## src/rtl/mem_port_arbiter_pkg.sv

```systemverilog
// mem_port_arbiter_pkg: shared widths, FSM states and round-robin helper
package mem_port_arbiter_pkg;
   localparam int ADDR_W      = 14;
   localparam int DATA_W      = 16;
   localparam int BRAM_ADDR_W = 8;
   typedef enum logic [1:0] {
      ST_IDLE  = 2'd0,
      ST_ISSUE = 2'd1,
      ST_WAIT  = 2'd2
   } state_t;
   function automatic logic [1:0] rr_pick(input logic [1:0] req, input logic last_grant);
      return &req ? (last_grant ? 2'b01 : 2'b10) : req;
   endfunction
endpackage

```

## src/rtl/mem_port_arbiter_if.sv

```systemverilog
// mem_port_arbiter_if: one requester's command/response bundle
interface mem_port_arbiter_if
   import mem_port_arbiter_pkg::*;
#(
   parameter int SEL_W = 5
);
   logic              req;
   logic              we;
   logic              spram;
   logic [SEL_W-1:0]  sel;
   logic [ADDR_W-1:0] addr;
   logic [DATA_W-1:0] wdata;
   logic              lock;
   logic              ack;
   logic              rvalid;
   logic [DATA_W-1:0] rdata;
   modport master (output req, we, spram, sel, addr, wdata, lock, input ack, rvalid, rdata);
   modport slave  (input req, we, spram, sel, addr, wdata, lock, output ack, rvalid, rdata);
endinterface

```

## src/rtl/mem_port_arbiter_rr_arb2.sv

```systemverilog
// mem_port_arbiter_rr_arb2: two-way round-robin grant with lock reservation
module mem_port_arbiter_rr_arb2
   import mem_port_arbiter_pkg::*;
(
   input  logic       clk,
   input  logic       resetn,
   input  logic [1:0] req,
   input  logic       lock_vld,
   input  logic       lock_own,
   input  logic       en,
   output logic [1:0] gnt
);
   logic last_grant;
   // a live lock reserves the port for its owner; otherwise ties alternate
   always_comb gnt = lock_vld ? (lock_own ? {req[1], 1'b0} : {1'b0, req[0]}) : rr_pick(req, last_grant);
   // remember the latest winner so the next tie goes to the other side
   always_ff @(posedge clk or negedge resetn)
      if (!resetn) last_grant <= 1'b1;
      else if (en && |gnt) last_grant <= gnt[1];
endmodule

```

## src/rtl/mem_port_arbiter.sv

```systemverilog
// mem_port_arbiter: shares one BRAM/SPRAM port between host FSM (r0) and NN engine (r1)
module mem_port_arbiter
   import mem_port_arbiter_pkg::*;
#(
   parameter int MEM_SELECT_BITS = 5,
   parameter int RD_LATENCY      = 1
) (
   input  logic                       clk,
   input  logic                       resetn,
   mem_port_arbiter_if.slave          r0,
   mem_port_arbiter_if.slave          r1,
   input  logic [DATA_W-1:0]          mem_out,
   output logic [MEM_SELECT_BITS-1:0] mem_select,
   output logic [BRAM_ADDR_W-1:0]     mem_addr,
   output logic [ADDR_W-1:0]          sp_addr,
   output logic [DATA_W-1:0]          mem_in,
   output logic                       rd_en,
   output logic                       wr_en,
   output logic                       bram_or_spram
);
   state_t                     state, state_nx;
   logic [1:0]                 gnt, ack;
   logic                       take, last, owner, cmd_we, cmd_lock, lock_vld, lock_own;
   logic                       we_w, spram_w, lock_w;
   logic [MEM_SELECT_BITS-1:0] sel_w;
   logic [ADDR_W-1:0]          addr_w;
   logic [DATA_W-1:0]          wdata_w, rdata0_q, rdata1_q;
   logic [1:0]                 cnt;
   mem_port_arbiter_rr_arb2 u_arb (
      .clk      (clk),
      .resetn   (resetn),
      .req      ({r1.req, r0.req}),
      .lock_vld (lock_vld),
      .lock_own (lock_own),
      .en       (state == ST_IDLE),
      .gnt      (gnt)
   );
   // winner's command fields and the FSM successor state
   always_comb begin
      take     = (state == ST_IDLE) && |gnt;
      last     = (state == ST_WAIT) && (cnt == 2'(RD_LATENCY - 1));
      we_w     = gnt[1] ? r1.we : r0.we;
      spram_w  = gnt[1] ? r1.spram : r0.spram;
      lock_w   = gnt[1] ? r1.lock : r0.lock;
      sel_w    = gnt[1] ? r1.sel : r0.sel;
      addr_w   = gnt[1] ? r1.addr : r0.addr;
      wdata_w  = gnt[1] ? r1.wdata : r0.wdata;
      state_nx = state == ST_IDLE  ? (take ? ST_ISSUE : ST_IDLE) :
                 state == ST_ISSUE ? (cmd_we ? ST_IDLE : ST_WAIT) :
                 state == ST_WAIT  ? (last ? ST_IDLE : ST_WAIT) : ST_IDLE;
   end
   // FSM state register
   always_ff @(posedge clk or negedge resetn)
      if (!resetn) state <= ST_IDLE;
      else state <= state_nx;
   // command register; memory-side fields hold between commands
   always_ff @(posedge clk or negedge resetn)
      if (!resetn) begin
         cmd_we        <= 1'b0;
         cmd_lock      <= 1'b0;
         owner         <= 1'b0;
         mem_select    <= '0;
         mem_addr      <= '0;
         sp_addr       <= '0;
         mem_in        <= '0;
         bram_or_spram <= 1'b0;
      end else if (take) begin
         cmd_we        <= we_w;
         cmd_lock      <= lock_w;
         owner         <= gnt[1];
         mem_select    <= sel_w;
         mem_addr      <= addr_w[BRAM_ADDR_W-1:0];
         sp_addr       <= addr_w;
         mem_in        <= wdata_w;
         bram_or_spram <= spram_w;
      end
   // one-cycle strobes and ack, high during ISSUE
   always_ff @(posedge clk or negedge resetn)
      if (!resetn) begin
         rd_en <= 1'b0;
         wr_en <= 1'b0;
         ack   <= 2'b00;
      end else begin
         rd_en <= take & ~we_w;
         wr_en <= take & we_w;
         ack   <= take ? gnt : 2'b00;
      end
   // lock reservation is decided by the command being issued
   always_ff @(posedge clk or negedge resetn)
      if (!resetn) begin
         lock_vld <= 1'b0;
         lock_own <= 1'b0;
      end else if (state == ST_ISSUE) begin
         lock_vld <= cmd_lock;
         lock_own <= owner;
      end
   // read latency counter, running only in WAIT
   always_ff @(posedge clk or negedge resetn)
      if (!resetn) cnt <= 2'd0;
      else cnt <= (state == ST_WAIT) ? cnt + 2'd1 : 2'd0;
   // per-requester read data holding registers
   always_ff @(posedge clk or negedge resetn)
      if (!resetn) begin
         rdata0_q <= '0;
         rdata1_q <= '0;
      end else if (last) begin
         rdata0_q <= owner ? rdata0_q : mem_out;
         rdata1_q <= owner ? mem_out : rdata1_q;
      end
   assign r0.ack    = ack[0];
   assign r1.ack    = ack[1];
   assign r0.rvalid = last & ~owner;
   assign r1.rvalid = last & owner;
   assign r0.rdata  = r0.rvalid ? mem_out : rdata0_q;
   assign r1.rdata  = r1.rvalid ? mem_out : rdata1_q;
endmodule
```

## src/flat_wrapper.sv

```systemverilog
// flat-port wrapper written by rule: the top's interface ports become plain ports
module mem_port_arbiter_flat import mem_port_arbiter_pkg::*;
#(
   parameter int MEM_SELECT_BITS = 5,
   parameter int RD_LATENCY      = 1
)
  (clk, resetn, mem_out, mem_select, mem_addr, sp_addr, mem_in, rd_en, wr_en, bram_or_spram, r0_req, r0_we, r0_spram, r0_sel, r0_addr, r0_wdata, r0_lock, r0_ack, r0_rvalid, r0_rdata, r1_req, r1_we, r1_spram, r1_sel, r1_addr, r1_wdata, r1_lock, r1_ack, r1_rvalid, r1_rdata);
  mem_port_arbiter_if r0_i ();
  mem_port_arbiter_if r1_i ();
  input  logic clk;
  input  logic resetn;
  input  logic [DATA_W-1:0] mem_out;
  output logic [MEM_SELECT_BITS-1:0] mem_select;
  output logic [BRAM_ADDR_W-1:0] mem_addr;
  output logic [ADDR_W-1:0] sp_addr;
  output logic [DATA_W-1:0] mem_in;
  output logic rd_en;
  output logic wr_en;
  output logic bram_or_spram;
  input wire logic [$bits(r0_i.req)-1:0] r0_req;
  input wire logic [$bits(r0_i.we)-1:0] r0_we;
  input wire logic [$bits(r0_i.spram)-1:0] r0_spram;
  input wire logic [$bits(r0_i.sel)-1:0] r0_sel;
  input wire logic [$bits(r0_i.addr)-1:0] r0_addr;
  input wire logic [$bits(r0_i.wdata)-1:0] r0_wdata;
  input wire logic [$bits(r0_i.lock)-1:0] r0_lock;
  output wire logic [$bits(r0_i.ack)-1:0] r0_ack;
  output wire logic [$bits(r0_i.rvalid)-1:0] r0_rvalid;
  output wire logic [$bits(r0_i.rdata)-1:0] r0_rdata;
  input wire logic [$bits(r1_i.req)-1:0] r1_req;
  input wire logic [$bits(r1_i.we)-1:0] r1_we;
  input wire logic [$bits(r1_i.spram)-1:0] r1_spram;
  input wire logic [$bits(r1_i.sel)-1:0] r1_sel;
  input wire logic [$bits(r1_i.addr)-1:0] r1_addr;
  input wire logic [$bits(r1_i.wdata)-1:0] r1_wdata;
  input wire logic [$bits(r1_i.lock)-1:0] r1_lock;
  output wire logic [$bits(r1_i.ack)-1:0] r1_ack;
  output wire logic [$bits(r1_i.rvalid)-1:0] r1_rvalid;
  output wire logic [$bits(r1_i.rdata)-1:0] r1_rdata;
  assign r0_i.req = r0_req;
  assign r0_i.we = r0_we;
  assign r0_i.spram = r0_spram;
  assign r0_i.sel = r0_sel;
  assign r0_i.addr = r0_addr;
  assign r0_i.wdata = r0_wdata;
  assign r0_i.lock = r0_lock;
  assign r0_ack = r0_i.ack;
  assign r0_rvalid = r0_i.rvalid;
  assign r0_rdata = r0_i.rdata;
  assign r1_i.req = r1_req;
  assign r1_i.we = r1_we;
  assign r1_i.spram = r1_spram;
  assign r1_i.sel = r1_sel;
  assign r1_i.addr = r1_addr;
  assign r1_i.wdata = r1_wdata;
  assign r1_i.lock = r1_lock;
  assign r1_ack = r1_i.ack;
  assign r1_rvalid = r1_i.rvalid;
  assign r1_rdata = r1_i.rdata;
  mem_port_arbiter #(.MEM_SELECT_BITS(MEM_SELECT_BITS), .RD_LATENCY(RD_LATENCY)) u_core (.clk(clk), .resetn(resetn), .r0(r0_i), .r1(r1_i), .mem_out(mem_out), .mem_select(mem_select), .mem_addr(mem_addr), .sp_addr(sp_addr), .mem_in(mem_in), .rd_en(rd_en), .wr_en(wr_en), .bram_or_spram(bram_or_spram));
endmodule
```

## config.mk

```make
export PLATFORM = asap7
export DESIGN_NAME = mem_port_arbiter_flat
export DESIGN_NICKNAME = d
export VERILOG_FILES = /design/src/rtl/mem_port_arbiter_pkg.sv /design/src/rtl/mem_port_arbiter_if.sv /design/src/rtl/mem_port_arbiter_rr_arb2.sv /design/src/rtl/mem_port_arbiter.sv /design/src/flat_wrapper.sv
export SDC_FILE = /design/constraint.sdc
export NUM_CORES = 1
export LEC_CHECK = 0
export ABC_AREA = 1
export BUFFER_PORTS_ARGS = -buffer_cell BUFx2_ASAP7_75t_R
export CELL_PAD_IN_SITES_DETAIL_PLACEMENT = 0
export CELL_PAD_IN_SITES_GLOBAL_PLACEMENT = 1
export CORE_MARGIN = 1
export CORE_UTILIZATION = 43
export CORNER = BC
export CTS_BUF_LIST = BUFx4_ASAP7_75t_R
export DETAILED_ROUTE_END_ITERATION = 16
export PLACE_DENSITY = 0.94
export SYNTH_ARGS = -nofsm -noshare
export SYNTH_HDL_FRONTEND = slang
export SYNTH_HIERARCHICAL = 1
export SYNTH_MINIMUM_KEEP_SIZE = 0
export SYNTH_SLANG_ARGS = --single-unit
```

## constraint.sdc

```tcl
# times in ps, capacitances in fF
create_clock -name clk -period 300 [get_ports clk]
set_clock_uncertainty 20 [all_clocks]
set_input_delay 15 -clock clk [delete_from_list [all_inputs] [get_ports clk]]
set_output_delay 15 -clock clk [all_outputs]
set_load 1 [all_outputs]
```

## asap7_excerpts/config.mk

```make
# Excerpt of asap7/config.mk
# A value set with ?= is a default, which the design's own settings replace.
export DONT_USE_CELLS          = *x1p*_ASAP7* *xp*_ASAP7*
export DONT_USE_CELLS          += SDF* ICG*
export IO_PLACER_H             ?= M4
export IO_PLACER_V             ?= M5
export MIN_ROUTING_LAYER       ?= M2
export MIN_CLK_ROUTING_LAYER   ?= M4
export MAX_ROUTING_LAYER       ?= M7
```

## asap7_excerpts/tech.lef

```lef
# Excerpt of asap7/lef/asap7_tech_1x_201209.lef
LAYER M2
  TYPE ROUTING ;
  DIRECTION HORIZONTAL ;
  WIDTH 0.018 ;
  PITCH 0.045 0.036 ;
END M2
LAYER M3
  TYPE ROUTING ;
  DIRECTION VERTICAL ;
  PITCH 0.036 ;
  WIDTH 0.018 ;
END M3
LAYER M4
  TYPE ROUTING ;
  DIRECTION HORIZONTAL ;
  PITCH 0.048 ;
  WIDTH 0.024 ;
END M4
LAYER M5
  TYPE ROUTING ;
  DIRECTION VERTICAL ;
  PITCH 0.048 ;
  WIDTH 0.024 ;
END M5
LAYER M6
  TYPE ROUTING ;
  DIRECTION HORIZONTAL ;
  PITCH 0.064 ;
  WIDTH 0.032 ;
END M6
LAYER M7
  TYPE ROUTING ;
  DIRECTION VERTICAL ;
  PITCH 0.064 ;
  WIDTH 0.032 ;
  TYPE ROUTING ;
  DIRECTION VERTICAL ;
END M7
# Excerpt of asap7/lef/asap7sc7p5t_28_R_1x_220121a.lef
SITE asap7sc7p5t
  CLASS CORE ;
  SIZE 0.054 BY 0.270 ;
END asap7sc7p5t
```

## asap7_excerpts/setRC.tcl

```tcl
# Excerpt of asap7/setRC.tcl
# Resistance in kohm and capacitance in fF, per um of wire. Final timing uses extracted values instead.
set_layer_rc -layer M2 -resistance 4.62311E-02 -capacitance 1.84542E-01
set_layer_rc -layer M3 -resistance 3.63251E-02 -capacitance 1.53955E-01
set_layer_rc -layer M4 -resistance 2.03083E-02 -capacitance 1.89434E-01
set_layer_rc -layer M5 -resistance 1.93005E-02 -capacitance 1.71593E-01
set_layer_rc -layer M6 -resistance 1.18619E-02 -capacitance 1.76146E-01
set_layer_rc -layer M7 -resistance 1.25311E-02 -capacitance 1.47030E-01
set_wire_rc -signal -resistance 3.23151E-02 -capacitance 1.73323E-01
set_wire_rc -clock -resistance 5.13971E-02 -capacitance 1.44549E-01
```

## asap7_excerpts/cells.lib

```liberty
/* Parts of the Liberty data used for synthesis and timing (excerpt, values as in the source). It
   holds, for a selection of cell families, the type with the most total area after synthesis (run
   1). It also covers part of the worst setup path after synthesis (run 1). Some of that path's arcs
   have their delay table, with only the index points near the path's slews and loads. Where several
   tables fit an arc's edges, the slowest sets its delay; tables that set no delay on this path are
   left out. All files have the units and conditions of the first. Other cells, attributes and
   tables are omitted. */
/* asap7/lib/NLDM/asap7sc7p5t_INVBUF_RVT_FF_nldm_220122.lib.gz */
library (asap7sc7p5t_INVBUF_RVT_FF_nldm_211120) {
  delay_model : table_lookup;
  capacitive_load_unit (1,ff);
  leakage_power_unit : "1pW";
  time_unit : "1ps";
  voltage_unit : "1V";
  nom_temperature : 0;
  nom_voltage : 0.77;
  operating_conditions (PVT_0P77V_0C) {
    process : 1;
    temperature : 0;
    voltage : 0.77;
  }
  lu_table_template (delay_template_7x7_x1) {
    variable_1 : input_net_transition;
    variable_2 : total_output_net_capacitance;
  }
  cell (BUFx2_ASAP7_75t_R) {
    area : 0.0729;
    pin (Y) {
      direction : output;
      function : "A";
      timing () {
        related_pin : "A";
        timing_sense : positive_unate;
        timing_type : combinational;
        cell_fall (delay_template_7x7_x1) {
          index_1 ("5, 10, 20");
          index_2 ("11.52, 23.04");
          values ( \
            "26.363, 39.8217", \
            "27.9712, 41.4448", \
            "31.066, 44.5322" \
          );
        }
      }
    }
    pin (A) {
      direction : input;
      capacitance : 0.577042;
      rise_capacitance : 0.577042;
      fall_capacitance : 0.576706;
    }
  }
  cell (INVx1_ASAP7_75t_R) {
    area : 0.04374;
    pin (Y) {
      direction : output;
      function : "!A";
      timing () {
        related_pin : "A";
        timing_sense : negative_unate;
        timing_type : combinational;
        cell_rise (delay_template_7x7_x1) {
          index_1 ("10, 20, 40");
          index_2 ("1.44, 2.88, 5.76, 11.52");
          values ( \
            "8.77241, 12.5882, 20.1878, 35.2695", \
            "11.5546, 16.0743, 23.6779, 38.7117", \
            "15.3862, 21.4407, 30.6086, 45.8807" \
          );
        }
      }
    }
    pin (A) {
      direction : input;
      capacitance : 0.683716;
      rise_capacitance : 0.683678;
      fall_capacitance : 0.683716;
    }
  }
}
/* asap7/lib/NLDM/asap7sc7p5t_OA_RVT_FF_nldm_211120.lib.gz */
library (asap7sc7p5t_OA_RVT_FF_nldm_211120) {
  lu_table_template (delay_template_7x7_x1) {
    variable_1 : input_net_transition;
    variable_2 : total_output_net_capacitance;
  }
  cell (OAI21x1_ASAP7_75t_R) {
    area : 0.11664;
    leakage_power () {
      value : 91.5746;
    }
    pin (Y) {
      direction : output;
      function : "(!A1 * !A2) + (!B)";
      timing () {
        related_pin : "B";
        timing_sense : negative_unate;
        timing_type : combinational;
        when : "(!A1 * A2)";
        cell_rise (delay_template_7x7_x1) {
          index_1 ("10, 20, 40");
          index_2 ("0.72, 1.44, 2.88");
          values ( \
            "5.77036, 7.0775, 9.24196", \
            "7.50921, 9.28714, 12.1151", \
            "9.86958, 12.2873, 16.1448" \
          );
        }
      }
    }
    pin (A1) {
      direction : input;
      capacitance : 1.23921;
      rise_capacitance : 1.23921;
      fall_capacitance : 1.22492;
    }
    pin (A2) {
      direction : input;
      capacitance : 1.07892;
      rise_capacitance : 1.07761;
      fall_capacitance : 1.07892;
    }
    pin (B) {
      direction : input;
      capacitance : 1.37889;
      rise_capacitance : 1.37827;
      fall_capacitance : 1.37889;
    }
  }
}
/* asap7/lib/NLDM/asap7sc7p5t_SIMPLE_RVT_FF_nldm_211120.lib.gz */
library (asap7sc7p5t_SIMPLE_RVT_FF_nldm_250407) {
  lu_table_template (delay_template_7x7) {
    variable_1 : input_net_transition;
    variable_2 : total_output_net_capacitance;
  }
  cell (NAND2x1_ASAP7_75t_R) {
    area : 0.08748;
    cell_leakage_power : 73.0228;
    leakage_power () {
      value : 73.0228;
    }
    pin (Y) {
      direction : output;
      function : "(!A) + (!B)";
    }
    pin (A) {
      direction : input;
      capacitance : 1.07898;
      rise_capacitance : 1.07898;
      fall_capacitance : 1.04531;
    }
    pin (B) {
      direction : input;
      capacitance : 1.08055;
      rise_capacitance : 1.07894;
      fall_capacitance : 1.08055;
    }
  }
  cell (NAND2x2_ASAP7_75t_R) {
    area : 0.1458;
    pin (Y) {
      direction : output;
      function : "(!A) + (!B)";
      timing () {
        related_pin : "B";
        timing_sense : negative_unate;
        timing_type : combinational;
        cell_rise (delay_template_7x7) {
          index_1 ("5, 10");
          index_2 ("1.44, 2.88");
          values ( \
            "6.34255, 8.44249", \
            "7.92297, 10.0419" \
          );
        }
      }
    }
    pin (A) {
      direction : input;
      capacitance : 2.09909;
      rise_capacitance : 2.09909;
      fall_capacitance : 2.03619;
    }
    pin (B) {
      direction : input;
      capacitance : 2.22176;
      rise_capacitance : 2.21795;
      fall_capacitance : 2.22176;
    }
  }
  cell (OR2x2_ASAP7_75t_R) {
    area : 0.08748;
    pin (Y) {
      direction : output;
      function : "(A) + (B)";
      timing () {
        related_pin : "B";
        timing_sense : positive_unate;
        timing_type : combinational;
        cell_fall (delay_template_7x7) {
          index_1 ("5, 10");
          index_2 ("1.44, 2.88, 5.76");
          values ( \
            "16.225, 18.6723, 22.7741", \
            "17.7157, 20.1673, 24.2669" \
          );
        }
      }
    }
    pin (A) {
      direction : input;
      capacitance : 0.574119;
      rise_capacitance : 0.561511;
      fall_capacitance : 0.574119;
    }
    pin (B) {
      direction : input;
      capacitance : 0.572042;
      rise_capacitance : 0.572042;
      fall_capacitance : 0.571471;
    }
  }
}
/* asap7/lib/NLDM/asap7sc7p5t_SEQ_RVT_FF_nldm_220123.lib */
library (asap7sc7p5t_SEQ_RVT_FF_nldm_220123) {
  lu_table_template (delay_template_7x7) {
    variable_1 : input_net_transition;
    variable_2 : total_output_net_capacitance;
  }
  cell (DFFASRHQNx1_ASAP7_75t_R) {
    area : 0.37908;
    leakage_power () {
      value : 190.671;
    }
    pin (QN) {
      direction : output;
      function : "IQN";
      timing () {
        related_pin : "CLK";
        timing_sense : non_unate;
        timing_type : rising_edge;
        cell_fall (delay_template_7x7) {
          index_1 ("5, 10");
          index_2 ("0.72, 1.44");
          values ( \
            "36.5224, 40.4407", \
            "38.0546, 41.9779" \
          );
        }
      }
    }
    pin (CLK) {
      direction : input;
      capacitance : 0.503152;
      rise_capacitance : 0.503152;
      fall_capacitance : 0.502958;
    }
    pin (D) {
      direction : input;
      capacitance : 0.623429;
      rise_capacitance : 0.623429;
      fall_capacitance : 0.620511;
    }
    pin (RESETN) {
      direction : input;
      capacitance : 0.802909;
      rise_capacitance : 0.802909;
      fall_capacitance : 0.800303;
    }
    pin (SETN) {
      direction : input;
      capacitance : 1.16446;
      rise_capacitance : 1.16211;
      fall_capacitance : 1.16446;
    }
    ff (IQN,IQNN) {
      clear : "!SETN";
      clocked_on : "CLK";
      next_state : "!D";
      preset : "!RESETN";
    }
  }
}
```

### Use of the excerpt's cells after synthesis (run 1)

Cells by type
* DFFASRHQNx1: number 82, total area 31.085 µm²
* OAI21x1: number 109, total area 12.714 µm²
* NAND2x1: number 81, total area 7.086 µm²
* INVx1: number 119, total area 5.205 µm²
* NAND2x2: number 35, total area 5.103 µm²
* BUFx2: number 12, total area 0.875 µm²
* OR2x2: number 1, total area 0.087 µm²
* other types (18): number 90, total area 13.822 µm²
* all cells: number 529, total area 75.976 µm²

### Worst setup path after synthesis (run 1), arc by arc

OpenSTA, ideal clock, no wires.

* kind: reg2reg
* launch clock arrival: 0.0 ps

Arcs
* DFFASRHQNx1: arc CLK->QN, transitions rise->fall, input slew 0.0 ps, fanout 1, output load 0.68 fF, cell delay 34.8 ps, output arrival 34.8 ps
* INVx1: arc A->Y, transitions fall->rise, input slew 14.1 ps, fanout 4, output load 4.27 fF, cell delay 17.7 ps, output arrival 52.5 ps
* INVx3: arc A->Y, transitions rise->fall, input slew 27.9 ps, fanout 1, output load 2.22 fF, cell delay 8.0 ps, output arrival 60.5 ps
* NAND2x2: arc B->Y, transitions fall->rise, input slew 9.7 ps, fanout 2, output load 2.58 fF, cell delay 9.5 ps, output arrival 70.0 ps
* NOR2x2: arc A->Y, transitions rise->fall, input slew 12.0 ps, fanout 2, output load 1.65 fF, cell delay 9.2 ps, output arrival 79.1 ps
* OR2x2: arc B->Y, transitions fall->fall, input slew 9.7 ps, fanout 1, output load 1.33 fF, cell delay 17.5 ps, output arrival 96.6 ps
* BUFx6f: arc A->Y, transitions fall->fall, input slew 7.7 ps, fanout 5, output load 4.61 fF, cell delay 13.6 ps, output arrival 110.2 ps
* BUFx6f: arc A->Y, transitions fall->fall, input slew 7.3 ps, fanout 10, output load 9.63 fF, cell delay 15.9 ps, output arrival 126.1 ps
* BUFx2: arc A->Y, transitions fall->fall, input slew 11.6 ps, fanout 10, output load 12.25 fF, cell delay 29.3 ps, output arrival 155.4 ps
* OAI21x1: arc A1->Y, transitions fall->rise, input slew 33.0 ps, fanout 1, output load 1.08 fF, cell delay 15.2 ps, output arrival 170.6 ps
* NAND2x1: arc A->Y, transitions rise->fall, input slew 18.2 ps, fanout 1, output load 1.38 fF, cell delay 9.1 ps, output arrival 179.8 ps
* OAI21x1: arc B->Y, transitions fall->rise, input slew 13.5 ps, fanout 1, output load 0.62 fF, cell delay 6.2 ps, output arrival 186.0 ps

* data arrival time: 186.0 ps
* required time: 264.7 ps
* setup slack: 78.8 ps

==> results of run 1 <==
registers in the layout (all words and copies together), names as in the netlist, 2 cells and up:
register,count
u_core/mem_in,16
u_core/rdata0_q,16
u_core/rdata1_q,16
u_core/mem_addr,7
u_core/sp_addr,7
u_core/mem_select,5
u_core/ack,2
u_core/cnt,2
u_core/state,2
where the power goes:
| group | internal, mW | leakage (nW) | switching (mW) |
|---|---|---|---|
| Sequential | 0.703 | 9.40 | 0.123 |
| Combinational | 0.887 | 49.2 | 1.06 |
| Clock | 0.0840 | 1.04 | 0.156 |
| Total | 1.67 | 59.6 | 1.34 |
kinds of logic after synthesis:
group,synth area share
other,0.001151
and+or+nand+nor,0.2689
DFF,0.4091
AOI/OAI and AO/OA,0.1796
buffers and inverters,0.1412
final cells by class:
class,instances,area [um2]
tie cells,82,3.587
inverters,125,5.570
clock buffers,9,0.9185
clock inverters,7,0.5249
repair buffers,495,36.68
well taps,96,2.799
multi-input cells,282,34.19
fillers,786,56.10
flip-flops and latches,82,31.08
critical path, delay by kind of cell, from the launching register on:
family | cells | cell delay [ps]
buf+inv | 7 | 118
flops | 1 | 41
simple gates | 5 | 75
compound gates | 2 | 15
layout by cell type (no fill, tap or decap), types with 6 or more instances in the layout:
master and count:
BUFx2 482, NAND3x1 22, INVx1 119, BUFx3 6, NOR2x1 10, DFFASRHQNx1 82, BUFx6f 7, NAND2x2 37
NAND3x2 10, OAI21x1 109, TIEHIx1 82, INVx2 7, NAND2x1 79, BUFx4 9
worst paths after layout:
path	from	end	slack (ps)	cells past startpoint
hold / removal	r1_req	u_core/u_arb/last_grant$_DFFE_PN1P_	2	7
max in group asynchronous	resetn	u_core/u_arb/last_grant$_DFFE_PN1P_	194	5
setup / recovery	u_core/lock_vld$_DFFE_PN0P_	u_core/mem_in[13]$_DFFE_PN0P_	-0.4	14
min in group asynchronous	resetn	u_core/mem_select[3]$_DFFE_PN0P_	8	6
setup reg to reg	u_core/lock_vld$_DFFE_PN0P_	u_core/mem_in[13]$_DFFE_PN0P_	-0.4	14
hold reg to reg	u_core/sp_addr[11]$_DFFE_PN0P_	u_core/sp_addr[11]$_DFFE_PN0P_	19	1
layer usage:
layer / vias to the layer above / track usage / share of wire
M7: - / 0 / 0.0010
M6: 4 / 0 / 0
M5: 2 / 0.03203 / 0.041
M4: 89 / 0.05422 / 0.13
M3: 405 / 0.1642 / 0.50
M2: 3468 / 0.1910 / 0.33
M1: 2581 / - / -
through the flow:
step                hold slack (ps)  total power, mW  instances
floorplan                    -30.79            2.123        609
global placement              18.03            2.343        855
detailed placement            17.98            2.357        855
CTS                          -30.89            2.804       1051
global route                  1.315            3.131       1178
finish                        2.030            3.017       1178
repair_timing:
action / CTS / global route
gates resized for setup: 0 / 2
endpoints found under the setup margin: 0 / 7
endpoints found under the hold margin: 110 / 26
hold buffers: 180 / 125
setup buffers: 0 / 2
==> flow_summary_export.csv, run 1 <==
group,metric,value,unit
layout,drive_above_1_share,0.5296,
worst_setup_path,arrival,326,ps
cts,clkTransAtPathRegs,20,ps
detailed_routing,vias,6549,
floorplanning,core.rowCount,48,
placed_design,dpl.hpwl,1115,um
placed_design,io_buffers,177,
synthesis,ys_top_cells_by_count,"119 x INVx1, 109 x OAI21x1, 82 x DFFASRHQNx1",
sta,hold_viol,0,
sta,fmax,3.329,GHz
sta,fin_crit_sh,1.001,
worst_setup_path,critPathMaxFanout,38,
synthesis,yosysUniqueCellTypes,25,
layout,nets,1173,
floorplanning,die_y,15.29,um
detailed_routing,wl_m3,946,um
sta,tightest_slew,120.1,ps
synthesis,yosys_warnings,34,
hold_path,min_path_type,"input pin to flop",
layout,utilization,0.6728,
grt,overflow,0,
worst_setup_path,slowest_stage,"DFFASRHQNx1",
grt,grt.total_usage,0.08905,
detailed_routing,wl_m2,635,um
grt,grt_max_degree,51,
synthesis,syn_area,75.98,um2
synthesis,synth_seq_area_share,0.4091,
placed_design,placed_area,91.39,um2
synthesis,yosysTopAreaCell,"DFFASRHQNx1",
worst_setup_path,worst_ep_required_time,325,ps
detailed_routing,antenna_left,0,
floorplanning,start_util,0.4431,
synthesis,syn_inst,529,
detailed_routing,m4WireLength,244,um
sta,drv_slew,0,
synthesis,avgSynthCellArea,0.1436,um2
detailed_routing,route.detailed.drc,0,
synthesis,ys_async_sr_fraction,1.000,
cts,clockBufferDepth,2,
sta,worst_slack,-0.3735,ps
worst_setup_path,critPathCaptureType,"flop",
grt,grt_pass1_vias,5721,
layout,diodes,0,
worst_setup_path,critical_path.most_common_cell,"BUFx2",
synthesis,ys_ff_latch,82,
sta,period_needed,300.4,ps
sta,rsz0062_at_grt,"yes",
floorplanning,core,171.5,um2
floorplanning,die_w,15.29,um
synthesis,yosys-top-cells-area,"DFFASRHQNx1 41%, OAI21x1 17%, NAND2x1 9.3%, INVx1 6.9%, NAND2x2 6.7%",
pwr,cellLeakagePower,59.63,nW
sta,setup_tns,-0.3735,ps
pwr,powerDensity,26150,nW/um2
worst_setup_path,worstPathCellList,"INVx1 -> INVx3 -> NAND2x2 -> NOR2x2 -> OR2x2 -> BUFx6f -> NAND2x1 -> BUFx2 -> OAI21x1 -> BUFx2 -> NAND2x1 -> BUFx2 -> OAI21x1 -> BUFx2",
detailed_routing,firstDrtPassIters,5,
pwr,peakVddDrop,0.01019,V
floorplanning,die_area,233.8,um2
cts,clock_latency,48,ps
worst_setup_path,crit_type,"flop to flop",
synthesis,yosysMostFrequentCell,"INVx1",
layout,areaGrowthSynthToFinish,51.83,%
cts,tritoncts,"done",
floorplanning,io_pins,178,
synthesis,synthFlopType,"DFFASRHQNx1",
detailed_routing,wl_per_cell,1.618,um
sta,setup_viol,1,
detailed_routing,vias_per_cell,5.559,
cts,cts_buffers,9,
worst_setup_path,max_stage_delay,41,ps
cts,clock_sink_count,82,
detailed_routing,wirelength,1906,um
detailed_routing,drt_iter0_drc,119,
grt,grt_pass1_wl,2657,um
outcome,violations,"negative setup slack",
placed_design,place_congestion,0.5535,
sta,relSlewSlack,0.6248,
worst_setup_path,startpoint_type,"flop",
cts,cts_max_level,3,
outcome,status,"finished with violations",
flow_run,cap_violations,0,
synthesis,synth_top_area_frac,0.4091,
layout,fin_area,115.4,um2
cts,cts-root-buf,"BUFx4",
placed_design,post-place-ws,64.89,ps
No activity file was read; power rests on OpenSTA's default activity.
==> run 2, diff against run 1 <==
--- a/config.mk
+++ b/config.mk
@@ -10,11 +10,11 @@
 export CELL_PAD_IN_SITES_DETAIL_PLACEMENT = 0
 export CELL_PAD_IN_SITES_GLOBAL_PLACEMENT = 1
 export CORE_MARGIN = 1
-export CORE_UTILIZATION = 43
+export CORE_UTILIZATION = 42
 export CORNER = BC
-export CTS_BUF_LIST = BUFx4_ASAP7_75t_R
+export CTS_BUF_LIST = BUFx16f_ASAP7_75t_R
 export DETAILED_ROUTE_END_ITERATION = 16
-export PLACE_DENSITY = 0.94
+export PLACE_DENSITY = 0.92
 export SYNTH_ARGS = -nofsm -noshare
 export SYNTH_HDL_FRONTEND = slang
 export SYNTH_HIERARCHICAL = 1
==> flow_summary_export.csv, run 2 (synthesis results as in run 1) <==
group,metric,value,unit
outcome,status,"complete, no violations",
cts,cts-root-buf,"BUFx16f",
layout,num-fill-cells,898,
cts,postCtsSetupRepairBufs,0,
worst_setup_path,reg2reg_slack,33,ps
worst_setup_path,max_stage_delay,38,ps
worst_setup_path,startpoint_type,"flop",
sta,worst_slack,32.83,ps
placed_design,place_congestion,0.5649,
sta,setup_viol,0,
worst_setup_path,path_delay_family,"buffers and inverters",
placed_design,dpl.hpwl,1126,um
placed_design,dp.cells,858,
detailed_routing,antenna_left,0,
detailed_routing,wirelength,1659,um
hold_path,worstHoldStart,"r1_req",
cts,clock_latency,37,ps
cts,clkTransAtPathRegs,9,ps
worst_setup_path,worstSetupPathDepth,12,
detailed_routing,wl_per_cell,1.559,um
layout,stdcell_count,1064,
floorplanning,core,177.2,um2
cts,cts_resized,0,
sta,hold_viol,0,
floorplanning,die_w,15.45,um
worst_setup_path,worst_ep_required_time,309,ps
layout,nets,1058,
worst_setup_path,critPathCaptureType,"flop",
worst_setup_path,slowest_stage,"DFFASRHQNx1",
worst_setup_path,arrival,276,ps
placed_design,io_buffers,177,
layout,most-common-layout-cells,"368 x BUFx2, 121 x INVx1, 109 x OAI21x1",
grt,grt_pass1_vias,5624,
worst_setup_path,reg2reg_from,"u_core/lock_vld$_DFFE_PN0P_",
grt,overflow,0,
cts,cts_buffers,9,
detailed_routing,firstDrtPassIters,4,
placed_design,post-place-ws,67.38,ps
sta,tightest_slew,138.6,ps
placed_design,placed_area,91.53,um2
grt,grt.total_usage,0.08548,
detailed_routing,vias_per_cell,5.561,
detailed_routing,vias,5917,
hold_path,holdPathStages,5,
layout,fin_area,108.7,um2
sta,fin_crit_sh,0.8906,
sta,period_needed,267.2,ps
worst_setup_path,worstPathCellList,"INVx1 -> INVx3 -> NAND2x2 -> NOR2x2 -> OR2x2 -> BUFx6f -> NAND2x1 -> OAI21x1 -> BUFx2 -> NAND2x1 -> BUFx2 -> OAI21x1",
worst_setup_path,r2r_cells,12,
detailed_routing,drt_iter0_drc,82,
layout,reg_top3,"u_core/mem_in x16, u_core/rdata0_q x16, u_core/rdata1_q x16",
sta,rsz0062_at_grt,"no",
pwr,powerDensity,27510,nW/um2
flow_run,cap_violations,0,
layout,diodes,0,
cts,clock_sink_count,82,
sta,hold_slack,2.517,ps
sta,relSlewSlack,0.5670,
floorplanning,io_pins,178,
hold_path,min_path_type,"input pin to flop",
floorplanning,die_y,15.45,um
layout,layout_commonest_cell,"BUFx2",
layout,areaGrowthSynthToFinish,43.06,%
worst_setup_path,crit_type,"flop to flop",
floorplanning,start_util,0.4288,
cts,clockBufferDepth,2,
sta,setup_tns,0,ps
layout,drive_above_1_share,0.4689,
sta,drv_slew,0,
worst_setup_path,r2r_end,"u_core/mem_select[0]$_DFFE_PN0P_",
floorplanning,core.rowCount,49,
pwr,peakVddDrop,0.01032,V
floorplanning,die_area,238.7,um2
pwr,cellLeakagePower,55.05,nW
cts,cts_max_level,3,
cts,tritoncts,"done",
grt,grt_pass1_wl,2689,um
grt,grt_max_degree,53,
hold_path,whs_endpoint,"u_core/u_arb/last_grant$_DFFE_PN1P_",
sta,fmax,3.743,GHz
worst_setup_path,cp_num_buf_inv,5,
detailed_routing,route.detailed.drc,0,
worst_setup_path,critPathMaxFanout,34,
-- run 2: worst max-delay path by stage --
stage / from / to / slack, ps
after detailed placement: u_core/lock_vld$_DFFE_PN0P_ / u_core/mem_select[1]$_DFFE_PN0P_ / 67
final: u_core/lock_vld$_DFFE_PN0P_ / u_core/mem_select[0]$_DFFE_PN0P_ / 33
after global placement: u_core/lock_vld$_DFFE_PN0P_ / u_core/mem_addr[4]$_DFFE_PN0P_ / 71
after global routing: u_core/state[1]$_DFF_PN0_ / r0_rdata[4] / 22
after floorplan: u_core/lock_vld$_DFFE_PN0P_ / u_core/mem_addr[2]$_DFFE_PN0P_ / 79
after CTS: u_core/state[1]$_DFF_PN0_ / r0_rdata[13] / 36
-- run 2: area by class of cell --
cell class | instances | area (um2) | share of cell area
multi-input cells | 282 | 34.07 | 0.3135
flip-flops and latches | 82 | 31.08 | 0.2860
repair buffers | 380 | 28.29 | 0.2602
inverters | 125 | 5.570 | 0.05124
tie cells | 82 | 3.587 | 0.03300
clock buffers | 9 | 2.887 | 0.02656
well taps | 98 | 2.858 | 0.02629
clock inverters | 6 | 0.3499 | 0.003219
-- run 2: power breakdown --
part	switching, mW	internal, mW
Clock	0.173	0.279
Combinational	0.992	0.716
Sequential	0.122	0.709
Total	1.29	1.70
-- run 2: tightest hold or removal path: stages --
cell and delay [ps]:
BUFx2 13, AND3x2 15, OAI21x1 10, NAND2x2 5, BUFx2 12
-- run 2: per-layer routing --
metal,wire length [um],share of wire,global-route usage
M2,624,0.38,0.1903
M4,199,0.12,0.04695
M7,0,0,0
M5,62,0.037,0.02880
M3,772,0.47,0.1563
M6,0,0,0
-- run 2: what timing repair did --
action | 4_1_cts | 5_1_grt
endpoints found under the setup margin | 0 | 0
hold endpoints to repair | 112 | 43
hold buffers | 175 | 16
-- run 2: metrics by stage --
step | util | power [mW]
2_1_floorplan | - | 2.123
3_3_place_gp | 0.5166 | 2.349
3_5_place_dp | 0.5166 | 2.364
4_1_cts | 0.6069 | 2.980
5_1_grt | 0.6135 | 3.106
6_report | 0.6135 | 2.990
==> run 3, diff against run 2 <==
--- a/config.mk
+++ b/config.mk
@@ -14,7 +14,7 @@
 export CORNER = BC
 export CTS_BUF_LIST = BUFx16f_ASAP7_75t_R
 export DETAILED_ROUTE_END_ITERATION = 16
-export PLACE_DENSITY = 0.92
+export PLACE_DENSITY = 0.85
 export SYNTH_ARGS = -nofsm -noshare
 export SYNTH_HDL_FRONTEND = slang
 export SYNTH_HIERARCHICAL = 1
==> flow_summary_export.csv, run 3 (synthesis results as in run 1) <==
group,metric,value,unit
cts,clockBufferDepth,2,
cts,cts-root-buf,"BUFx16f",
floorplanning,die_area,238.7,um2
layout,reg_top3,"u_core/mem_in x16, u_core/rdata0_q x16, u_core/rdata1_q x16",
floorplanning,core,177.2,um2
cts,tritoncts,"done",
cts,clock_latency,38,ps
worst_setup_path,arrival,246,ps
layout,diodes,0,
sta,setup_tns,0,ps
hold_path,min_path_type,"input pin to flop",
layout,nets,1058,
layout,stdcell_count,1065,
placed_design,place_congestion,0.5564,
sta,setup_viol,0,
placed_design,io_buffers,177,
flow_run,cap_violations,0,
pwr,peakVddDrop,0.008674,V
outcome,status,"finished with violations",
cts,postCtsSetupRepairBufs,0,
sta,hold_slack,-0.04245,ps
cts,cts_buffers,9,
cts,cts_resized,0,
sta,hold_viol,1,
worst_setup_path,critPathMaxFanout,32,
floorplanning,die_w,15.45,um
cts,cts_max_level,3,
layout,num-fill-cells,896,
detailed_routing,firstDrtPassIters,4,
detailed_routing,route.detailed.drc,0,
pwr,total_power,2.996,mW
floorplanning,start_util,0.4288,
floorplanning,io_pins,178,
layout,layout_commonest_cell,"BUFx2",
worst_setup_path,startpoint_type,"flop",
worst_setup_path,worst_ep_required_time,265,ps
detailed_routing,drt_iter0_drc,136,
detailed_routing,antenna_left,0,
layout,fin_area,108.8,um2
floorplanning,die_y,15.45,um
sta,fmax,3.562,GHz
worst_setup_path,crit_type,"flop to primary output",
sta,tightest_slew,130.8,ps
floorplanning,core.rowCount,49,
layout,most-common-layout-cells,"366 x BUFx2, 120 x INVx1, 109 x OAI21x1",
placed_design,dp.cells,860,
detailed_routing,wl_per_cell,1.540,um
cts,hold_buffers,178,
sta,rsz0062_at_grt,"no",
detailed_routing,vias,5932,
sta,drv_slew,0,
grt,overflow,0,
detailed_routing,vias_per_cell,5.570,
pwr,powerDensity,27550,nW/um2
grt,grt.total_usage,0.08782,
grt,grt_pass1_vias,6063,
grt,grt_max_degree,45,
grt,grt_pass1_wl,2785,um
sta,fin_crit_sh,0.9358,
cts,clock_sink_count,82,
worst_setup_path,critPathCaptureType,"primary output",
layout,areaGrowthSynthToFinish,43.16,%
outcome,violations,"negative hold slack",
placed_design,dpl.hpwl,1192,um
layout,drive_above_1_share,0.4705,
pwr,cellLeakagePower,55.11,nW
sta,period_needed,280.7,ps
detailed_routing,wirelength,1640,um
placed_design,placed_area,91.65,um2
sta,relSlewSlack,0.5914,
cts,clkTransAtPathRegs,10,ps
run 3: cell types whose count changed in the layout (fill, tap and decap cells not counted), sizes merged:
cell / change
INV: +1
run 3: path summary, 6_finish.rpt:
path	start	cells past startpoint	slack [ps]	endpoint
max in group asynchronous	resetn	4	188	u_core/mem_in[15]$_DFFE_PN0P_
min	r0_we	5	-0.04	u_core/wr_en$_DFF_PN0_
min in group asynchronous	resetn	3	0.4	u_core/rdata1_q[2]$_DFFE_PN0P_
max	u_core/state[1]$_DFF_PN0_	7	19	r0_rdata[4]
min reg2reg	u_core/mem_in[10]$_DFFE_PN0P_	1	18	u_core/mem_in[10]$_DFFE_PN0P_
max reg2reg	u_core/lock_vld$_DFFE_PN0P_	12	21	u_core/mem_in[14]$_DFFE_PN0P_
run 3: cell type report:
| type | count | area, um2 | share of cell area |
|---|---|---|---|
| clock buffer | 9 | 2.887 | 0.02654 |
| clock inverter | 7 | 0.4520 | 0.004155 |
| inverter | 125 | 5.570 | 0.05121 |
| multi-input combinational | 282 | 34.07 | 0.3133 |
| sequential | 82 | 31.08 | 0.2858 |
| tap | 98 | 2.858 | 0.02627 |
| tie | 82 | 3.587 | 0.03298 |
| timing repair buffer | 380 | 28.26 | 0.2598 |
run 3: metrics by stage:
stage,setup slack [ps],util
final,19.25,0.6139
after global routing,2.429,0.6139
after floorplan,78.78,-
after detailed placement,63.79,0.5173
after global placement,67.23,0.5173
after CTS,32.63,0.6094
run 3: critical path, stage by stage (launching register included):
cell and delay, ps:
DFFASRHQNx1 61, INVx2 12, NAND2x2 13, NOR2x2 9
BUFx6f 27, NAND3x1 34, NAND2x2 10, BUFx2 16
run 3: metal layers:
metal  global-route usage  routed length (um)
M2                 0.1909                 609
M3                 0.1695                 794
M4                0.03831                 160
M5                0.03287                  76
M6                      0                   0
M7                      0                   0
run 3: where the power goes:
part	internal [mW]	switching, mW	leakage, nW
Combinational	0.716	0.990	42.5
Sequential	0.709	0.123	9.40
Clock	0.281	0.177	3.21
